### src/rtl/imem_loader_if.sv
// Byte link from the host plus the instruction-memory write port of the loader.
// Handshake: a byte moves on a rising edge only when byte_valid and byte_ready are both 1;
// byte_valid may stay high indefinitely and byte_ready never depends on byte_valid.
interface imem_loader_if #(
  parameter int ADDR_W = 6,
  parameter int DATA_W = 16
);
  logic              byte_valid;
  logic [7:0]        byte_data;
  logic              byte_ready;
  logic              im_we;
  logic [ADDR_W-1:0] im_addr;
  logic [DATA_W-1:0] im_wdata;

  modport master (
    output byte_valid, byte_data,
    input  byte_ready, im_we, im_addr, im_wdata
  );

  modport slave (
    input  byte_valid, byte_data,
    output byte_ready, im_we, im_addr, im_wdata
  );
endinterface

### src/rtl/imem_loader.sv
// Loads a LEN / hi-lo word pairs / XOR checksum byte image into instruction memory
// and keeps the CPU stalled until a complete image has been written and verified.
module imem_loader #(
  parameter int ADDR_W = 6,
  parameter int DEPTH  = 1 << ADDR_W,
  parameter int DATA_W = 16
) (
  input  logic               clk,
  input  logic               clear_n,
  input  logic               start,
  imem_loader_if.slave       bus,
  output logic               busy,
  output logic               done,
  output logic               error,
  output logic               cpu_run,
  output logic [2:0]         state_dbg
);

  localparam logic [2:0] S_IDLE  = 3'd0;
  localparam logic [2:0] S_LEN   = 3'd1;
  localparam logic [2:0] S_HI    = 3'd2;
  localparam logic [2:0] S_LO    = 3'd3;
  localparam logic [2:0] S_WRITE = 3'd4;
  localparam logic [2:0] S_CSUM  = 3'd5;
  localparam logic [2:0] S_DONE  = 3'd6;
  localparam logic [2:0] S_ERR   = 3'd7;

  localparam logic [8:0] DEPTH_B = 9'(DEPTH);

  logic [2:0]        state_q, state_d;
  logic [ADDR_W:0]   cnt_q, cnt_d;
  logic [ADDR_W:0]   len_q, len_d;
  logic [7:0]        csum_q, csum_d;
  logic [7:0]        hi_q, hi_d;
  logic [ADDR_W-1:0] addr_q, addr_d;
  logic [DATA_W-1:0] wdata_q, wdata_d;

  logic            byte_ready;
  logic            xfer;
  logic [ADDR_W:0] cnt_inc;

  assign byte_ready = (state_q == S_LEN) || (state_q == S_HI) ||
                      (state_q == S_LO)  || (state_q == S_CSUM);
  assign xfer       = bus.byte_valid && byte_ready;
  assign cnt_inc    = cnt_q + 1'b1;

  always_comb begin
    state_d = state_q;
    cnt_d   = cnt_q;
    len_d   = len_q;
    csum_d  = csum_q;
    hi_d    = hi_q;
    addr_d  = addr_q;
    wdata_d = wdata_q;
    case (state_q)
      S_IDLE, S_DONE, S_ERR: begin
        if (start) begin
          cnt_d   = '0;
          csum_d  = '0;
          state_d = S_LEN;
        end
      end
      S_LEN: begin
        if (xfer) begin
          if (bus.byte_data == 8'd0 || {1'b0, bus.byte_data} > DEPTH_B) begin
            state_d = S_ERR;
          end else begin
            len_d   = bus.byte_data[ADDR_W:0];
            state_d = S_HI;
          end
        end
      end
      S_HI: begin
        if (xfer) begin
          hi_d    = bus.byte_data;
          csum_d  = csum_q ^ bus.byte_data;
          state_d = S_LO;
        end
      end
      S_LO: begin
        if (xfer) begin
          wdata_d = {hi_q, bus.byte_data};
          addr_d  = cnt_q[ADDR_W-1:0];
          csum_d  = csum_q ^ bus.byte_data;
          state_d = S_WRITE;
        end
      end
      S_WRITE: begin
        // Counter is one bit wider than the address so a full-depth image still terminates.
        cnt_d   = cnt_inc;
        state_d = (cnt_inc == len_q) ? S_CSUM : S_HI;
      end
      S_CSUM: begin
        if (xfer) begin
          state_d = (bus.byte_data == csum_q) ? S_DONE : S_ERR;
        end
      end
      default: state_d = S_IDLE;
    endcase
  end

  always_ff @(posedge clk or negedge clear_n) begin
    if (!clear_n) begin
      state_q <= S_IDLE;
      cnt_q   <= '0;
      len_q   <= '0;
      csum_q  <= '0;
      hi_q    <= '0;
      addr_q  <= '0;
      wdata_q <= '0;
    end else begin
      state_q <= state_d;
      cnt_q   <= cnt_d;
      len_q   <= len_d;
      csum_q  <= csum_d;
      hi_q    <= hi_d;
      addr_q  <= addr_d;
      wdata_q <= wdata_d;
    end
  end

  assign bus.byte_ready = byte_ready;
  assign bus.im_we      = (state_q == S_WRITE);
  assign bus.im_addr    = addr_q;
  assign bus.im_wdata   = wdata_q;
  assign busy           = byte_ready || (state_q == S_WRITE);
  assign done           = (state_q == S_DONE);
  assign error          = (state_q == S_ERR);
  assign cpu_run        = (state_q == S_DONE);
  assign state_dbg      = state_q;

endmodule

### src/flat_wrapper.sv
// flat-port wrapper written by rule: the top's interface ports become plain ports
module imem_loader_flat 
#(
  parameter int ADDR_W = 6,
  parameter int DEPTH  = 1 << ADDR_W,
  parameter int DATA_W = 16
)
  (clk, clear_n, start, busy, done, error, cpu_run, state_dbg, bus_byte_valid, bus_byte_data, bus_byte_ready, bus_im_we, bus_im_addr, bus_im_wdata);
  imem_loader_if #(.ADDR_W(ADDR_W), .DATA_W(DATA_W)) bus_i ();
  input  logic clk;
  input  logic clear_n;
  input  logic start;
  output logic busy;
  output logic done;
  output logic error;
  output logic cpu_run;
  output logic [2:0] state_dbg;
  input wire logic [$bits(bus_i.byte_valid)-1:0] bus_byte_valid;
  input wire logic [$bits(bus_i.byte_data)-1:0] bus_byte_data;
  output wire logic [$bits(bus_i.byte_ready)-1:0] bus_byte_ready;
  output wire logic [$bits(bus_i.im_we)-1:0] bus_im_we;
  output wire logic [$bits(bus_i.im_addr)-1:0] bus_im_addr;
  output wire logic [$bits(bus_i.im_wdata)-1:0] bus_im_wdata;
  assign bus_i.byte_valid = bus_byte_valid;
  assign bus_i.byte_data = bus_byte_data;
  assign bus_byte_ready = bus_i.byte_ready;
  assign bus_im_we = bus_i.im_we;
  assign bus_im_addr = bus_i.im_addr;
  assign bus_im_wdata = bus_i.im_wdata;
  imem_loader #(.ADDR_W(ADDR_W), .DEPTH(DEPTH), .DATA_W(DATA_W)) u_core (.clk(clk), .clear_n(clear_n), .start(start), .bus(bus_i), .busy(busy), .done(done), .error(error), .cpu_run(cpu_run), .state_dbg(state_dbg));
endmodule
### config.mk
export PLATFORM = ihp-sg13g2
export DESIGN_NAME = imem_loader_flat
export DESIGN_NICKNAME = d
export VERILOG_FILES = /design/src/rtl/imem_loader_if.sv /design/src/rtl/imem_loader.sv /design/src/flat_wrapper.sv
export SDC_FILE = /design/constraint.sdc
export NUM_CORES = 1
export LEC_CHECK = 0
export BUFFER_PORTS_ARGS = -buffer_cell sg13g2_buf_2
export CAP_MARGIN = 20
export CORE_UTILIZATION = 50
export DETAILED_ROUTE_END_ITERATION = 16
export GPL_ROUTABILITY_DRIVEN = 0
export PLACE_DENSITY = 0.7
export SLEW_MARGIN = 30
export SYNTH_ARGS = -nofsm -noshare
export SYNTH_HDL_FRONTEND = slang
export SYNTH_SLANG_ARGS = --single-unit
### constraint.sdc
create_clock -name clk -period 1.4 [get_ports clk]
set_input_delay 0.28 -clock clk [delete_from_list [all_inputs] [get_ports clk]]
set_output_delay 0.28 -clock clk [all_outputs]
set_load 0.01 [all_outputs]
After elaboration in Yosys (flattened, before gate mapping)
Index checks and enable logic that the tools add are counted.
{"block": "totals", "reg_bits": 55, "latch_bits": 0, "mem_bits_rw": 0, "rom_bits": 0, "in_bits": 12, "out_inout_bits": 31, "elab_cells": 58, "mem_count": 0}
{"block": "op_classes", "n_addsub": 1, "multipliers": 0, "div_mod_pow": 0, "n_lt_le_gt_ge": 1, "eq_ne": 15, "shift": 0, "mux": 14, "bitwise_logic": 2, "reduce_logical": 18}
{"operator": "two-way mux 3 bit", "count": 7}
{"operator": "one-hot mux 3 bit (6 select lines)", "count": 1}
{"operator": "two-way mux 8 bit", "count": 2}
{"operator": "one-hot mux 8 bit (2 select lines)", "count": 1}
{"operator": "one-hot mux 7 bit (2 select lines)", "count": 1}
{"operator": "== test 3 bit (second input constant)", "count": 4}
{"operator": "!= test 2 x 1 -> 1 bit (second input constant)", "count": 5}
{"operator": "== test 8 bit", "count": 1}
{"operator": "greater-than comparator 8 x 7 -> 1 bit (second input constant)", "count": 1}
{"operator": "logical NOT 8 bit", "count": 1}
{"operator": "XOR 8 bit", "count": 1}
{"operator": "adder 7 x 1 -> 7 bit (second input constant)", "count": 1}
{"operator": "== test 7 bit", "count": 1}
{"operator": "two-way mux 7 bit", "count": 1}
{"operator": "== test 3 x 2 -> 1 bit (second input constant)", "count": 2}
{"operator": "AND reduction 2 bit", "count": 3}
{"operator": "AND reduction 3 bit", "count": 2}
{"operator": "logical OR 1 bit", "count": 5}
{"operator": "AND reduction 5 bit", "count": 1}
{"operator": "nonzero test 2 bit", "count": 2}
{"operator": "== test 3 x 1 -> 1 bit (second input constant)", "count": 1}
{"operator": "logical NOT 3 bit", "count": 1}
{"operator": "OR reduction 3 bit", "count": 1}
{"operator": "!= test 2 bit (second input constant)", "count": 1}
{"operator": "other kinds (4)", "count": 4}

Logic depth before layout (Yosys ltp)
Gate-level depths: netlist of the first run.
{"block": "depth", "ltp_word": 7, "mapped_depth": 8, "depth_no_buf": 7}

Least setup slack after synthesis of the first run
OpenSTA, ideal clock, no wires.
{"block": "synth_timing", "kind": "input port to flip-flop", "from": "input port bus_byte_data[3]", "to": "register u_core.len_q[3]", "setup_time_ns": 0.122, "arrival_ns": 1.084, "t_required_ns": 1.278, "slack_ns": 0.194, "cell_stages": 6, "n_path_buf": 0, "path_cell_list": "nor4_2 nand2_2 xor2_1 nand2b_2 nor3_2 mux2_1"}
{"block": "synth_via", "elab_chain_cells": 4, "elab_cells_between_ends": 5, "cone_classes": "order compare (1); bitwise (1); reduce/logical (3)"}
{"element": "start, declared", "line_no": "flat_wrapper.sv:19", "source": "input wire logic [$bits(bus_i.byte_data)-1:0] bus_byte_data;"}
{"element": "greater-than comparator 8 x 7 -> 1 bit or logical NOT 8 bit (tied branches)", "line_no": "imem_loader.sv:65", "source": "if (bus.byte_data == 8'd0 || {1'b0, bus.byte_data} > DEPTH_B) begin"}
{"element": "logical OR 1 bit", "line_no": "imem_loader.sv:65"}
{"element": "inverter 1 bit (no line)"}
{"element": "AND reduction 3 bit (no line)"}
{"element": "end signal, assigned", "line_no": "imem_loader.sv:114", "source": "len_q <= len_d;"}
{"element": "end, declared", "line_no": "imem_loader.sv:32", "source": "logic [ADDR_W:0] len_q, len_d;"}
Parallel ways exist; a longest one is shown, timed or not.
A chain may end at the register's enable or synchronous reset.

Worst setup path in the final report of the first run
{"block": "layout_timing", "from": "register u_core.state_q[1] (netlist: u_core.state_dbg[1])", "to": "output port bus_im_we"}
{"block": "layout_via", "elab_chain_cells": 1}
{"element": "start, declared", "line_no": "imem_loader.sv:30", "source": "logic [2:0] state_q, state_d;"}
{"element": "start signal, assigned", "line_no": "imem_loader.sv:112", "source": "state_q <= state_d;"}
{"element": "== test 3 bit", "line_no": "imem_loader.sv:123", "source": "assign bus.im_we = (state_q == S_WRITE);"}
{"element": "end, declared", "line_no": "flat_wrapper.sv:21", "source": "output wire logic [$bits(bus_i.im_we)-1:0] bus_im_we;"}
Every way passes these cells.

==> impl_metrics.yaml, run 1 <==
timing:
  drv_fanout: 0
  skew_ps: 5.05
  timing.fmax_mhz: 802
  max_slew.worst_pin.slew_ps: 370
  fin_tns_setup_ps: 0
  min_period_ps: 1250
  finalCritPeriodShare_pct: 89.1
  setup_ws_ps: 153
  grt_setup_unrepaired: "no"
  setup_violations: 0
  hold_viol: 0
  max-slew-margin-rel_pct: 85.2
  maxSlewViolCount: 0
detailed_routing:
  vias: 2000
  dr.pass1.iters: 8
  wl_metal3_um: 3790
  wl_per_cell_um: 26.1
  via_per_inst: 6.15
  drt_iter0_markers: 130
  metal4WireLength_um: 97
  drc_errors: 0
  route.antenna.remaining_nets: 0
  metal2Wirelength_um: 4590
  drt_wl_total_um: 8480
min_path:
  hp-class: "primary input to flip-flop"
  holdCritStartpoint: "bus_byte_data[7]"
  worstHoldPathCells: 3
  hold_end: "u_core.csum_q[7]"
grt:
  grt_max_degree: 9
  grt_pass1_vias: 2072
  overflow: 0
  grt_use_total_pct: 6.74
  antenna_found_initial: 0
  grt_first_pass_wirelength_um: 13600
clock_network:
  clkTransAtPathRegs_ps: 50
  clkLatencyLatePin_ps: 240
  htree_levels: 3
  cts_buffers: 9
  clock-root-buffer: "buf_4"
  clockBufferDepth: 2
  clock_sinks: 55
  cts_tree: "done"
setup_path:
  critPathCaptureType: "output port"
  critPathKind: "flip-flop to output port"
  worst_r2r_path_depth: 6
  path_max_fanout: 8
  start_kind: "flip-flop"
  cp.arrival_ps: 970
  rr_endpoint: "u_core.state_dbg[0]"
  r2r-start: "u_core.cnt_q[1]"
  regToRegSetupSlack_ps: 200
  required_ps: 1120
  crit_start: "u_core.state_dbg[1]"
logic_synthesis:
  synth_most_common_cell: "dfrbpq_1"
  syn_inst: 250
  synth_top_area_share_pct: 54.4
  syn_area_per_cell_um2: 19.8
  synth_top_area_cell: "dfrbpq_1"
  post_synth_instance_area_um2: 4950
  netlist_top_cells_count: "dfrbpq_1 (55), mux2_1 (38), o21ai_1 (30), nor2_1 (19)"
  synth_ff_type: "dfrbpq_1"
  syn_nets: 262
  ys_seq_elements: 55
  synth_area_leaders: "dfrbpq_1 (54%), mux2_1 (14%), o21ai_1 (5.5%)"
  yosysUniqueCellTypes: 34
  ys_seq_area_share_pct: 54.4
  yosysWarnings: 1
floorplan:
  start_util_pct: 53.0
  dieWidth_um: 135
  io_pins: 43
  die_h_um: 135
  dieArea_um2: 18100
  num_tap_cells: 0
  fp-row-count: 25
  coreArea_um2: 9340
finish:
  num_antenna_cells: 0
  drive_gt1_share_pct: 22.8
  final_area_um2: 5630
  stdcell_count: 325
  nets: 338
  areaGrowthSynthToFinish_pct: 13.6
  post-route-util_pct: 60.2
placement:
  preCtsSetupSlack_ps: 70.6
  port_buffers: 42
  hpwlAfterDp_um: 6470
  dpl_cell_area_um2: 5480
  place_inst: 314
power:
  ir_worst_vdd_mv: 6.48
  p_leak_nw: 264
  power_density_nw_per_um2: 966
run:
  maxCapViolCount: 0
status:
  status: "completed"
worst max path at each step:
stage,endpoint,cells after the start
2_1_floorplan,u_core.len_q[3],6
3_3_place_gp,u_core.state_dbg[0],7
3_5_place_dp,u_core.state_dbg[0],7
4_1_cts,cpu_run,4
5_1_grt,u_core.state_dbg[0],6
6_report,bus_im_we,4
cells in the final DEF (no fill, tap or decap), types with 5 or more instances in the layout:
cell,n
nor2b_1,5
nor3_1,5
a21oi_1,8
o21ai_1,30
buf_4,11
mux2_1,38
nand2_1,11
nand4_1,5
buf_2,44
dfrbpq_1,54
nor2_1,19
xnor2_1,11
inv_1,7
nand2b_1,8
buf_1,25
state kept, by name (all words and copies together) (netlist names):
register,cells
u_core.csum_q,8
u_core.bus.im_addr,6
u_core.hi_q,8
u_core.bus.im_wdata,16
u_core.len_q,7
u_core.state_dbg,3
u_core.cnt_q,7
final cells by class:
| class | instances | area (um2) |
|---|---|---|
| timing repair buffer | 72 | 633 |
| inverter | 8 | 47.2 |
| clock inverter | 1 | 5.44 |
| sequential | 55 | 2700 |
| fill | 483 | 3720 |
| clock buffer | 9 | 131 |
| multi-input combinational | 180 | 2110 |
stage by stage:
stage / hold slack (ps) / total power [mW]
after floorplan: 285 / 4.33
after global placement: 297 / 4.87
after detailed placement: 306 / 4.93
after CTS: 265 / 5.48
after global routing: 259 / 5.74
final: 269 / 5.43
critical path, cell delays in order, from the launching register on:
cell,delay (ps)
dfrbpq_1,280
nor2_2,150
nand2_2,90
inv_2,100
buf_2,110
timing repair:
item / CTS / global route
gates resized for setup: 0 / 1
setup buffers: 1 / 0
endpoints found under the setup margin: 1 / 3
hold buffers: 0 / 0
metal layers:
layer   up-vias  GRT usage (%)  share of wire [%]
Metal1     1080              -                  -
Metal2      897           16.9                 54
Metal3       23           10.7                 45
Metal4        0         0.0260                1.1
Metal5        -              0                  0
power by group:
group / internal (mW) / total (mW) / switching (mW)
Clock: 0.239 / 0.556 / 0.317
Combinational: 0.847 / 1.59 / 0.744
Sequential: 2.98 / 3.29 / 0.306
cell families after synthesis:
group / after synthesis / share of synthesized area (%)
compound gates: 44 / 8.42
xor+xnor: 15 / 4.40
buf+inv: 15 / 2.93
flops: 55 / 54.4
mux: 38 / 13.9
simple gates: 83 / 15.9
Note: power is estimated with default switching activity, not from simulation.
==> inputs of run 2 (changes only) <==
--- a/config.mk
+++ b/config.mk
@@ -5,6 +5,7 @@
 export SDC_FILE = /design/constraint.sdc
 export NUM_CORES = 1
 export LEC_CHECK = 0
+export ABC_AREA = 1
 export BUFFER_PORTS_ARGS = -buffer_cell sg13g2_buf_2
 export CAP_MARGIN = 20
 export CORE_UTILIZATION = 50
==> impl_metrics.yaml, run 2 <==
timing:
  min_period_ps: 1290
  setup_violations: 0
  finalCritPeriodShare_pct: 92.4
  holdWs_ps: 290
  skew_ps: 6.24
  maxSlewViolCount: 0
  grt_setup_unrepaired: "yes"
  timing.fmax_mhz: 773
  max-slew-margin-rel_pct: 91.2
  hold_viol: 0
  setup_ws_ps: 107
  drv_fanout: 0
  fin_tns_setup_ps: 0
  max_slew.worst_pin.slew_ps: 220
logic_synthesis:
  post_synth_instance_area_um2: 4690
  synth_most_common_cell: "nand2_1"
  syn_area_per_cell_um2: 16.3
  netlist_top_cells_count: "nand2_1 (74), dfrbpq_1 (55), o21ai_1 (48), inv_1 (37), nand3_1 (10)"
  synth_top_area_share_pct: 57.4
  ys_seq_area_share_pct: 57.4
  syn_inst: 288
  ys_seq_elements: 55
  synth_ff_type: "dfrbpq_1"
  synth_area_leaders: "dfrbpq_1 (57%), nand2_1 (11%), o21ai_1 (9.3%)"
  yosysUniqueCellTypes: 24
  synth_top_area_cell: "dfrbpq_1"
  syn_nets: 300
  yosysWarnings: 1
placement:
  dpl_cell_area_um2: 5190
  place_inst: 344
  hpwlAfterDp_um: 6480
  preCtsSetupSlack_ps: 36.7
  port_buffers: 42
detailed_routing:
  route.antenna.remaining_nets: 0
  drc_errors: 0
  drt_iter0_markers: 89
  wl_per_cell_um: 23.2
  vias: 2067
  dr.pass1.iters: 6
  via_per_inst: 5.76
  drt_wl_total_um: 8340
min_path:
  holdCritStartpoint: "u_core.bus.im_addr[1]"
  hp-class: "flip-flop to flip-flop"
  hold_end: "u_core.bus.im_addr[1]"
  worstHoldPathCells: 2
setup_path:
  critPathKind: "flip-flop to output port"
  path_common_cell: "inv_1"
  regToRegSetupSlack_ps: 120
  cpMaxStageDelayCell: "dfrbpq_1"
  r2r-start: "u_core.cnt_q[0]"
  path_max_fanout: 5
  path_delay_family: "buffers and inverters"
  rr_endpoint: "u_core.state_dbg[0]"
  start_kind: "flip-flop"
  max_stage_delay_ps: 240
  path_cells: "inv_1 -> nor2_1 -> inv_1 -> nand2_2 -> nor2_2 -> inv_1 -> buf_2"
  worst_r2r_path_depth: 9
  path_buf_inv: 4
  cp.arrival_ps: 1010
  critPathCaptureType: "output port"
  required_ps: 1120
finish:
  final_common_cell: "nand2_1"
  final_cell_mix: "nand2_1 (72), dfrbpq_1 (53), o21ai_1 (48)"
  post-route-util_pct: 59.0
  drive_gt1_share_pct: 19.8
  final_area_um2: 5380
  areaGrowthSynthToFinish_pct: 14.7
  stdcell_count: 359
  nets: 372
  num_antenna_cells: 0
  largest_reg_flops: 16
clock_network:
  clkTransAtPathRegs_ps: 50
  cts_buffers: 9
  clockBufferDepth: 2
  htree_levels: 3
  cts_tree: "done"
  clock_sinks: 55
  clkLatencyLatePin_ps: 240
  clock-root-buffer: "buf_4"
  cts-hold-fix-buffers: 0
grt:
  grt_pass1_vias: 2030
  grt_first_pass_wirelength_um: 12900
  overflow: 0
  grt_max_degree: 9
  antenna_found_initial: 0
  grt_use_total_pct: 6.76
power:
  power_density_nw_per_um2: 992
  p_total_mw: 5.34
  ir_worst_vdd_mv: 7.64
  p_leak_nw: 256
floorplan:
  dieWidth_um: 132
  dieArea_um2: 17400
  num_tap_cells: 0
  coreArea_um2: 9120
  fp-row-count: 25
  start_util_pct: 51.4
  io_pins: 43
  die_h_um: 132
status:
  status: "completed"
run:
  maxCapViolCount: 0
-- run 2: cells by family (layout without fill, tap and decap cells) --
family          after synthesis  in the layout  synth area share, %
mux                           8              8                 3.09
simple gates                117            117                 20.3
buf+inv                      46            117                 5.88
xor+xnor                     10             10                 3.09
flops                        55             55                 57.4
compound gates               52             52                 10.2
-- run 2: tightest hold or removal path: stages, from the launching register on --
cell	delay [ps]
dfrbpq_1	180
nand2_1	40
o21ai_1	40
-- run 2: worst max path at each step --
stage | startpoint | end | slack (ps) | cells past startpoint
final | u_core.state_dbg[1] | busy | 110 | 7
after global placement | bus_byte_data[2] | u_core.len_q[0] | 80 | 7
after global routing | u_core.cnt_q[0] | u_core.state_dbg[0] | -30 | 9
after CTS | u_core.cnt_q[1] | u_core.state_dbg[0] | 60 | 10
after floorplan | bus_byte_data[2] | u_core.len_q[0] | 270 | 6
after detailed placement | bus_byte_data[2] | u_core.len_q[1] | 40 | 7
-- run 2: layout make-up --
| type | instances | area [um2] |
|---|---|---|
| inverter | 38 | 209 |
| clock inverter | 1 | 5.44 |
| clock buffer | 9 | 131 |
| timing repair buffer | 69 | 608 |
| fill | 505 | 3740 |
| multi-input combinational | 187 | 1730 |
| sequential | 55 | 2700 |
-- run 2: timing repair --
action                                  in CTS  in global routing
gates resized for setup                      0                  5
setup buffers                                0                  5
endpoints found under the setup margin       0                 10
-- run 2: layer usage --
layer / up-vias / GRT usage (%) / wire [um]
Metal5: - / 0 / 0
Metal4: 0 / 0 / 74
Metal3: 22 / 11.0 / 3910
Metal2: 928 / 16.8 / 4350
Metal1: 1117 / - / -
-- run 2: report_power, final --
part | switching, mW | internal [mW]
combinational | 0.852 | 0.663
clock | 0.323 | 0.239
sequential | 0.252 | 3.01
